<file path="src/rtl/nts_api_stats_pkg.sv">
// Shared constants for the NTS API statistics slave: register map, CTRL bit
// positions and the read-only identification words.
package nts_api_stats_pkg;

    localparam logic [7:0] ADDR_NAME0    = 8'h00;
    localparam logic [7:0] ADDR_NAME1    = 8'h01;
    localparam logic [7:0] ADDR_VERSION  = 8'h02;
    localparam logic [7:0] ADDR_CTRL     = 8'h08;
    localparam logic [7:0] ADDR_SCRATCH  = 8'h09;
    localparam logic [7:0] ADDR_SNAPSHOT = 8'h0a;
    localparam logic [7:0] ADDR_CNT_BASE = 8'h10;

    localparam int CTRL_ENABLE_BIT = 0;
    localparam int CTRL_CLEAR_BIT  = 1;
    localparam int CTRL_SATCAP_BIT = 31;

    localparam logic [31:0] NAME0_VAL   = 32'h4e54532d;
    localparam logic [31:0] NAME1_VAL   = 32'h53544154;
    localparam logic [31:0] VERSION_VAL = 32'h302e3130;

endpackage

</file>
<file path="src/rtl/nts_event_counter.sv">
// One event counter with its snapshot register and optional clear-on-snapshot.
// NTS_API_STATS_SATURATE_EN selects saturation at all-ones instead of wrapping.
module nts_event_counter
    import nts_api_stats_pkg::*;
#(
    parameter int WIDTH = 64
) (
    input  logic             clk,
    input  logic             rst,
    input  logic             enable,
    input  logic             ev,
    input  logic             snap_req,
    input  logic             clear,
    output logic [WIDTH-1:0] count,
    output logic [WIDTH-1:0] snap
);

    logic             inc;
    logic [WIDTH-1:0] bumped;

    assign inc = enable & ev;

`ifdef NTS_API_STATS_SATURATE_EN
    assign bumped = (&count) ? count : count + WIDTH'(1);
`else
    assign bumped = count + WIDTH'(1);
`endif

    always_ff @(posedge clk or posedge rst) begin
        if (rst) begin
            count <= '0;
            snap  <= '0;
        end else begin
            if (snap_req)
                snap <= count;
            // An event landing on the clearing snapshot opens the new epoch at 1.
            if (snap_req && clear)
                count <= inc ? WIDTH'(1) : '0;
            else if (inc)
                count <= bumped;
        end
    end

endmodule

</file>
<file path="src/rtl/nts_api_stats_slave.sv">
// API slave: one register access per chip-select rising edge, ID/CTRL/SCRATCH
// registers and snapshot-read event counters. Option: NTS_API_STATS_SATURATE_EN.
module nts_api_stats_slave
    import nts_api_stats_pkg::*;
#(
    parameter int NUM_COUNTERS  = 4,
    parameter int COUNTER_WIDTH = 64
) (
    input  logic                    i_clk,
    input  logic                    i_areset,
    input  logic                    i_cs,
    input  logic                    i_we,
    input  logic [7:0]              i_address,
    input  logic [31:0]             i_write_data,
    output logic [31:0]             o_read_data,
    input  logic [NUM_COUNTERS-1:0] i_events,
    output logic [31:0]             o_ctrl
);

`ifdef NTS_API_STATS_SATURATE_EN
    localparam logic [31:0] CTRL_FIXED = 32'(1) << CTRL_SATCAP_BIT;
`else
    localparam logic [31:0] CTRL_FIXED = 32'h0;
`endif

    logic        cs_d;
    logic        acc;
    logic        snap_req;
    logic [31:0] ctrl;
    logic [31:0] scratch;
    logic [31:0] rd_mux;
    logic [63:0] snap_ext;

    // Live counts are deliberately not readable; only snapshots reach the bus.
    logic [NUM_COUNTERS-1:0][COUNTER_WIDTH-1:0] live_unused;
    logic [NUM_COUNTERS-1:0][COUNTER_WIDTH-1:0] snaps;

    assign acc      = i_cs & ~cs_d;
    assign snap_req = acc & i_we & (i_address == ADDR_SNAPSHOT);
    assign o_ctrl   = ctrl;

    always_ff @(posedge i_clk or posedge i_areset) begin
        if (i_areset) begin
            cs_d        <= 1'b0;
            o_read_data <= '0;
            ctrl        <= CTRL_FIXED;
            scratch     <= '0;
        end else begin
            cs_d <= i_cs;
            if (acc && i_we) begin
                case (i_address)
                    ADDR_CTRL:    ctrl    <= i_write_data | CTRL_FIXED;
                    ADDR_SCRATCH: scratch <= i_write_data;
                    default: ;
                endcase
            end
            if (acc && !i_we)
                o_read_data <= rd_mux;
        end
    end

    always_comb begin
        rd_mux   = '0;
        snap_ext = '0;
        case (i_address)
            ADDR_NAME0:   rd_mux = NAME0_VAL;
            ADDR_NAME1:   rd_mux = NAME1_VAL;
            ADDR_VERSION: rd_mux = VERSION_VAL;
            ADDR_CTRL:    rd_mux = ctrl;
            ADDR_SCRATCH: rd_mux = scratch;
            default:      rd_mux = '0;
        endcase
        for (int k = 0; k < NUM_COUNTERS; k++) begin
            snap_ext = 64'(snaps[k]);
            if (i_address == ADDR_CNT_BASE + 8'(2 * k))
                rd_mux = snap_ext[63:32];
            if (i_address == ADDR_CNT_BASE + 8'(2 * k + 1))
                rd_mux = snap_ext[31:0];
        end
    end

    for (genvar k = 0; k < NUM_COUNTERS; k++) begin : g_cnt
        nts_event_counter #(
            .WIDTH(COUNTER_WIDTH)
        ) u_cnt (
            .clk     (i_clk),
            .rst     (i_areset),
            .enable  (ctrl[CTRL_ENABLE_BIT]),
            .ev      (i_events[k]),
            .snap_req(snap_req),
            .clear   (ctrl[CTRL_CLEAR_BIT]),
            .count   (live_unused[k]),
            .snap    (snaps[k])
        );
    end

endmodule

</file>
<file path="config.mk">
export PLATFORM = ihp-sg13g2
export DESIGN_NAME = nts_api_stats_slave
export DESIGN_NICKNAME = d
export VERILOG_FILES = /design/src/rtl/nts_api_stats_pkg.sv /design/src/rtl/nts_event_counter.sv /design/src/rtl/nts_api_stats_slave.sv
export SDC_FILE = /design/constraint.sdc
export NUM_CORES = 1
export LEC_CHECK = 0
export ABC_CLOCK_PERIOD_IN_PS = 3000
export BUFFER_PORTS_ARGS = -buffer_cell sg13g2_buf_2
export CORE_UTILIZATION = 56
export DETAILED_ROUTE_END_ITERATION = 10
export PLACE_DENSITY = 0.87
export SLEW_MARGIN = 20
export SYNTH_ARGS = -nofsm -noshare
export SYNTH_HDL_FRONTEND = slang
export SYNTH_HIERARCHICAL = 1
export SYNTH_SLANG_ARGS = --single-unit
</file>
<file path="constraint.sdc">
create_clock -name i_clk -period 3 [get_ports i_clk]
set_input_delay 0.3 -clock i_clk [delete_from_list [all_inputs] [get_ports i_clk]]
set_output_delay 0.3 -clock i_clk [all_outputs]
set_load 0.1 [all_outputs]
</file>
Yosys cells after proc, flatten, opt, wreduce, memory -nomap -nowiden
Index checks and enable logic that the tools add are counted.
- register bits: 609
- input bits: 48
- output and inout port bits: 64
- word-level logic and storage cells: 69
- add/sub/neg operators: 4
- equal/unequal tests: 13
- multiplexer cells: 21
- bitwise gates (word level): 8
- reduce and logical (&&, ||, !) cells: 11
- operators with widths (kind ; count):
    $mux 64 ; 8
    $add 64x1->64 const B ; 4
    $mux 32 ; 8
    $pmux 32 s5 ; 1
    $eq 8x5->1 const B ; 8
    $eq 8x4->1 const B ; 3
    $eq 8x1->1 const B ; 1
    $eq 8x2->1 const B ; 1
    $logic_not 8->1 ; 1
    $reduce_bool 2->1 ; 4
    $and 1x1->1 ; 7
    $mux 1 ; 4
    $reduce_and 2->1 ; 2
    $logic_and 1x1->1 ; 3
    $logic_not 1->1 ; 1
    $not 1->1 ; 1

Logic depth before layout (Yosys ltp)
Gate-level depths: netlist of run 1.
- word-level depth: 10
- mapped depth: 14
- depth with buffers taken out: 8

Hierarchy
Netlist of run 1, hierarchy kept.
- modules (own cells, without submodules) (module ; instances ; cells an instance ; area each (um2) ; sequential area each (um2)):
    nts_event_counter ; 4 ; 538 ; 11182.1 ; 6270.6
    nts_api_stats_slave ; 1 ; 800 ; 12510.8 ; 4751.9

Least setup slack after synthesis of run 1
No wires, ideal clock.
- path type: input -> register
- from: input i_address[2]
- to: register g_cnt[0].u_cnt.count[51]
- data arrival time: 1.983 ns
- data required time: 2.878 ns
- setup slack: 0.895 ns
- stages on the path: 14
- cells stage by stage: buf_2 > nor2_2 > nand3_1 > buf_2 > buf_1 > nor3_1 > buf_1 > a22oi_1 > nor3_2 > nand3_1 > buf_4 > buf_8 > nor4_2 > mux2_1
- longest elaborated chain between the ends: 4
- ends and longest elaborated chain (what ; line ; RTL):
    start: declaration ; nts_api_stats_slave.sv:13 ; input logic [7:0] i_address,
    $eq 8x4->1 (*) ; nts_api_stats_slave.sv:39 ; assign snap_req = acc & i_we & (i_address == ADDR_SNAPSHOT);
    $and 1x1->1 (*) ; nts_api_stats_slave.sv:39 ;
    net snap_req ; nts_api_stats_slave.sv:28 ; logic snap_req;
    $logic_and 1x1->1 (*) ; nts_event_counter.sv:37 ; if (snap_req && clear)
    $mux 64 / $reduce_bool 2->1 (equally long branches) ; - ;
    end signal: assignment ; nts_event_counter.sv:38 ; count <= inc ? WIDTH'(1) : '0;
    end signal: assignment ; nts_event_counter.sv:40 ; count <= bumped;
    end: declaration ; nts_event_counter.sv:14 ; output logic [WIDTH-1:0] count,
The timed path passes the listed nets; every way through them passes the cells marked *.
A chain may end at the register's enable or synchronous reset.

Worst setup path in the final report of run 1
- from: input i_cs
- to: register g_cnt[2].u_cnt.snap[22]
- longest elaborated chain between the ends: 3
- ends and longest elaborated chain (what ; line ; RTL):
    start: declaration ; nts_api_stats_slave.sv:11 ; input logic i_cs,
    $and 1x1->1 ; nts_api_stats_slave.sv:38 ; assign acc = i_cs & ~cs_d;
    $and 1x1->1 (2 in series) ; nts_api_stats_slave.sv:39 ;
    net snap_req ; nts_api_stats_slave.sv:28 ;
    end signal: assignment ; nts_event_counter.sv:35 ; snap <= count;
    end: declaration ; nts_event_counter.sv:15 ; output logic [WIDTH-1:0] snap
The timed path passes the listed nets, and every way through them passes these cells.

==> metrics, run 1 <==
vias in the first global route 24,500; length of routed wiring on Metal2 58,000 µm; top layer reached by signal wires Metal5; chip width 355 µm; core box area 101,000 µm²; final worst slack 335 ps; max-fanout violation count 1; Final Max Tran Viols 0; CTS clock-pin slew for the worst setup and hold paths 20 ps; Max VDD drop 0.00519 V; max incr delay on CP 350 ps; Total Power 19.0 mW; Seq/Total Area, Yosys 0.521; Data required, critical path 3200 ps; Sw Ratio 0.162; clk root buf buf_16; largest net degree at the start of global routing 17; final WL 130,000 µm; DP HPWL 98,900 µm; delay-heaviest family, CP buffers and inverters; maximum clock insertion buffer count 3; total CTS buffers 94; Arrival @ worst endpoint 2870 ps; share of cells above drive strength 1 0.0969; hold_buf cts 1; CP most frequent cell buf_1; Comb power frac 0.039; die height 355 µm; Highest Clock Rate 375 MHz; Bufs and invs on worst path 8; WL/cell 39.7 µm; Top Ports 112; P&R area growth vs syn 9.03%; maximum fanout along the worst path 8; Mean Syn Cell Area 19.4 µm²; CP max stage cell dlygate4sd3_1; clock latency on the worst-skew pair 330 ps; port bufs 111; Main synth FF type dfrbpq_1; crit path cell chain dlygate4sd3_1 > buf_2 > nor2b_1 > nand2_1 > nor3_1 > buf_1 > buf_1 > buf_2 > buf_1 > buf_1 > buf_1 > mux2_1; Starting Density 0.565; clk sink count 609; FF+latch count, synth 609; Layout Nets 3,305; DRT iter0 DRCs 1,859; total grt overflow 0; P_leak 2890 nW; Critical Path End Type register; Metal3 Wirelength 58,600 µm; DRC viols 0; Sw Pwr 3.08 mW; Mapped Area 57,200 µm²; net count after synthesis 3,000; period utilization 0.888; Rows 84; DR vias 24,600; Max Cap Viol 0; post-synthesis cell type count 38; P_int 15.9 mW; worst hold slack 142 ps; Hold Fails Final Rpt 0; Final Instance Area 62,400 µm²; gp weighted congestion 0.710; vias per inst 7.53; CTS tree done; worst reg-to-reg path cell count 10; final antenna-violating net count 0; status complete, but fails checks; initial antenna violation count 0; final setup skew 10.7 ps; Synth Warn # 7; Max-slew headroom 0.756; Power Dens Cells 304 nW/µm²; Final Critical Period 2670 ps; TAP cells 0; post-cts sizing count 0; Post-DP Area 57,900 µm²; Setup violations, final 0; Detailed Routing Iterations Pass 1 5; first-pass GRT wire length 192,000 µm; Reg power frac 0.583; Metal4 WL 9050 µm; worst hold path class in2reg; gr usage total 0.132; violated checks max-fanout violations; CP Depth 12; WHS Path Cells 3; ANT cells 0; RSZ-0062 raised after global routing false; setup_tns 0 ps; Max H-tree Level 4; Worst Tran Pin Value 611 ps; Post CTS Setup Buffer Count 0; Synth Instances 2,952; pre-CTS setup slack 461 ps; Worst Setup Path Type in2reg; die area 126,000 µm²; startpoint class of the critical path primary input; Reg2Reg Setup Slack 590 ps; Clk pwr share 0.378
[state kept, by name, indices dropped and copies added (netlist names)]
signal             cells
g_cnt.u_cnt/count    256
scratch               32
cs_d                   1
o_ctrl                32
g_cnt.u_cnt/snap     256
o_read_data           32
[metal layers]
layer | global-route usage | up-vias
Metal2 | 0.300 | 11600
Metal3 | 0.213 | 1340
Metal1 | - | 11500
Metal5 | 0.0128 | -
Metal4 | 0.00807 | 132
[worst paths after layout]
check | from | endpoint
max in group asynchronous | i_areset | g_cnt[0].u_cnt/count[29]
worst min register to register | o_read_data[20] | o_read_data[20]
min in group asynchronous | i_areset | g_cnt[3].u_cnt/snap[41]
worst max-delay path | i_cs | g_cnt[2].u_cnt/snap[22]
worst min-delay path | i_write_data[31] | o_ctrl[31]
worst max register to register | cs_d | g_cnt[2].u_cnt/snap[22]
[power groups by stage]
stage	Combinational (mW)	Clock [mW]	Sequential, mW
final	0.734	7.17	11.1
after global routing	0.763	7.42	11.1
after CTS	0.720	7.14	11.1
after detailed placement	0.713	0	11.1
after global placement	0.704	0	11.1
after floorplan	0.254	0	11.4
[Yosys cell counts, types with 4 or more instances]
master	n	area, µm²
nor4_1	22	240
buf_2	55	499
mux2_2	4	79.8
nand2_1	131	951
and3_1	27	343
a22oi_1	86	933
a21oi_1	70	635
or4_1	5	72.6
nor2_1	266	1930
nor2b_1	23	209
mux4_1	4	152
buf_16	5	227
xor2_1	44	639
nor3_2	18	294
xnor2_1	48	697
nand2b_1	20	181
nand4_1	86	936
nand3b_1	9	114
or2_1	4	36.3
buf_4	30	435
dfrbpq_1	609	29800
or3_1	38	483
a21o_1	15	191
inv_1	134	729
nor3_1	48	435
o21ai_1	132	1200
and4_1	30	435
nand2_2	10	109
buf_8	32	755
buf_1	114	827
nand3_1	154	1400
nor4_2	66	1440
a221oi_1	39	566
mux2_1	444	8060
and2_1	127	1150
[cell families (layout without fill, tap and decap cells)]
kind of cell,count (synthesis),in the layout,share of synthesized area
AO/OA/AOI/OAI,342,342,0.0615
XOR/XNOR,92,92,0.0233
flip-flops,609,609,0.521
AND/OR/NAND/NOR,1086,1086,0.188
buffers and inverters,371,679,0.0608
multiplexers,452,452,0.145
[cell type report]
type,instances,area (µm²)
sequential,609,29800
inverter,135,737
timing repair buffer,445,3460
multi-input combinational,1972,23900
fill,4589,38900
clock inverter,1,5.44
clock buffer,98,4450
[per-stage QoR]
step / cells / util
floorplan: 2952 / -
global placement: 3160 / 0.572
detailed placement: 3160 / 0.572
CTS: 3260 / 0.616
global route: 3260 / 0.616
finish: 3260 / 0.616
[tightest hold or removal path, cell delays in order]
cell and delay (ps):
buf_2 60, nand2_1 30, o21ai_1 40
[cells in the final DEF, fill, tap and decap left out, types with 5 or more instances in the layout]
master and instances:
a21o_1 15, a21oi_1 70, a221oi_1 39, a22oi_1 86, and2_1 127, and3_1 27
and4_1 30, buf_1 327, buf_16 98, buf_2 115, dfrbpq_1 609, inv_1 135
mux2_1 444, nand2_1 131, nand2_2 10, nand2b_1 20, nand3_1 154, nand3b_1 9
nand4_1 86, nor2_1 266, nor2b_1 23, nor3_1 48, nor3_2 18, nor4_1 22
nor4_2 66, o21ai_1 132, or3_1 38, or4_1 5, xnor2_1 48, xor2_1 44
Power figures use the tool's default switching activity.
==> run 2, diff against run 1 <==
--- a/config.mk
+++ b/config.mk
@@ -10,6 +10,7 @@
 export CORE_UTILIZATION = 56
 export DETAILED_ROUTE_END_ITERATION = 10
 export PLACE_DENSITY = 0.87
+export SETUP_SLACK_MARGIN = 0.5
 export SLEW_MARGIN = 20
 export SYNTH_ARGS = -nofsm -noshare
 export SYNTH_HDL_FRONTEND = slang
==> run 2 against run 1 <==
Net effect: the run still ends with max-fanout violations unresolved; sequential share of layout area is 0.12 points lower; fmax is 9.6% higher; critical path depth grew 1; sequential power about the same; final cell count is 0.49% higher; hold slack got worse by 3.1 ps; first-iteration DRC count is 7.9% higher; setup slack gained 230 ps; via count grew 0.90%; register-to-register slack improved by 190 ps; die area unchanged; sequential cell count did not move.
==> metrics, run 2 (same netlist as run 1, synthesis figures left out) <==
startpoint class of the critical path primary input (unchanged); Metal4 usage in global routing 0.00928 (was 0.00807); Layout Nets 3,321 (was 3,305); final WL 131,000 µm (was 130,000 µm); Max H-tree Level 4 (unchanged); fin cells 3,276 (was 3,260); Critical Path End Type register (unchanged); Post-DP Area 58,000 µm² (was 57,900 µm²); maximum fanout along the worst path 8 (unchanged); violated checks max-fanout violations (unchanged); chip width 355 µm (unchanged); Arrival @ worst endpoint 2640 ps (was 2870 ps); period utilization 0.811 (was 0.888); worst hold path class in2reg (unchanged); die height 355 µm (unchanged); Highest Clock Rate 411 MHz (was 375 MHz); Max Cap Viol 0 (unchanged); max-fanout violation count 1 (unchanged); initial antenna violation count 0 (unchanged); Hold Fails Final Rpt 0 (unchanged); CTS clock-pin slew for the worst setup and hold paths 20 ps (about the same); Final Instance Area 62,600 µm² (was 62,400 µm²); gp weighted congestion 0.700 (was 0.710); vias per inst 7.56 (was 7.53); Detailed Routing Iterations Pass 1 5 (unchanged); DRC viols 0 (unchanged); final core occ 0.617 (was 0.616); Rows 84 (unchanged); Final Max Tran Viols 0 (unchanged); port bufs 111 (unchanged); Max-slew headroom 0.727 (was 0.756); Final Critical Period 2430 ps (was 2670 ps); TAP cells 0 (unchanged); clk root buf buf_16 (unchanged); Max VDD drop 0.00645 V (was 0.00519 V); RSZ-0062 raised after global routing true (was false); Power Dens Cells 303 nW/µm² (was 304 nW/µm²); DRT iter0 DRCs 2,006 (was 1,859); P&R area growth vs syn 9.30% (was 9.03%); commonest non-fill, non-tap cell in the layout dfrbpq_1 (unchanged); Top Ports 112 (unchanged); WL/cell 40.0 µm (was 39.7 µm); share of cells above drive strength 1 0.103 (was 0.0969); P_leak 2880 nW (was 2890 nW); clk sink count 609 (unchanged); commonest cells after routing, fill and taps aside dfrbpq_1 (609), mux2_1 (444), buf_1 (326) (was dfrbpq_1 (609), mux2_1 (444), buf_1 (327)); final antenna-violating net count 0 (unchanged); Metal3 usage in global routing 0.212 (was 0.213); total CTS buffers 94 (unchanged); Data required, critical path 3210 ps (was 3200 ps); Setup violations, final 0 (unchanged); first-pass GRT wire length 191,000 µm (was 192,000 µm); core box area 101,000 µm² (unchanged); DR vias 24,800 (was 24,600); DP HPWL 99,800 µm (was 98,900 µm); die area 126,000 µm² (unchanged); setup_tns 0 ps (unchanged); ANT cells 0 (unchanged); gr usage total 0.132 (about the same); CTS tree done (unchanged); GR peak layer Metal2 (unchanged); total grt overflow 0 (unchanged); vias in the first global route 24,300 (was 24,500); Metal2 usage 0.299 (was 0.300); Total Power 19.0 mW (about the same); largest net degree at the start of global routing 17 (unchanged); clock latency on the worst-skew pair 340 ps (was 330 ps); final setup skew 11.7 ps (was 10.7 ps); DP Cell Count 3,168 (was 3,160); Largest regs g_cnt.u_cnt/count: 256 flops, g_cnt.u_cnt/snap: 256 flops (unchanged); Worst Tran Pin Value 683 ps (was 611 ps); status complete, but fails checks (unchanged); Starting Density 0.565 (unchanged); Worst Setup Path Type in2reg (unchanged); maximum clock insertion buffer count 3 (unchanged)
## run 2: cell types whose count changed in the layout (fill, tap and decap cells not counted), sizes merged
cell,change
buf,+16
## run 2: final timing paths
path                                  start                  endpoint  slack [ps]  cells after the start
max                                    i_cs  g_cnt[0].u_cnt/count[55]         570                     13
min                        i_write_data[27]                o_ctrl[27]         140                      3
max reg2reg                       o_ctrl[0]  g_cnt[1].u_cnt/count[38]         780                      6
min reg2reg                  o_read_data[5]            o_read_data[5]         300                      2
max in group asynchronous          i_areset                scratch[4]        1620                      5
min in group asynchronous          i_areset   g_cnt[0].u_cnt/snap[56]         350                      2
## run 2: worst max-delay path, cell delays in order
cell           delay, ps
dlygate4sd3_1        350
buf_2                 70
nor2b_1              160
nand2_1              160
nor3_1               160
buf_2                180
buf_1                230
buf_2                200
and2_1               210
buf_1                200
buf_1                220
nor2_1                80
mux2_1               120
## run 2: power breakdown
group          switching [mW]  total, mW  internal [mW]
registers              0.0822       11.1           11.0
logic                   0.565      0.733          0.168
clock network            2.43       7.17           4.74
## run 2: routing by layer
layer,routed length [µm],share of wire
Metal5,4990,0.038
Metal4,9830,0.075
Metal3,58200,0.44
Metal2,57900,0.44
## run 2: per-stage QoR
step,hold WS (ps),setup WS (ps)
6_report,139,567
5_1_grt,74.1,484
4_1_cts,74.6,529
3_5_place_dp,297,503
3_3_place_gp,293,561
2_1_floorplan,281,821
## run 2: timing repair
item / in CTS / in global routing
setup buffers: 0 / 8
hold buffers: 1 / 0
setup endpoints to repair: 0 / 64
gates resized for setup: 0 / 4
endpoints found under the hold margin: 1 / 0
## run 2: final cells by class
class	count	area (µm²)
timing repair buffer	461	3610
inverter	135	744
multi-input combinational	1972	23900
fill	4598	38800
clock inverter	1	5.44
clock buffer	98	4450
sequential	609	29800
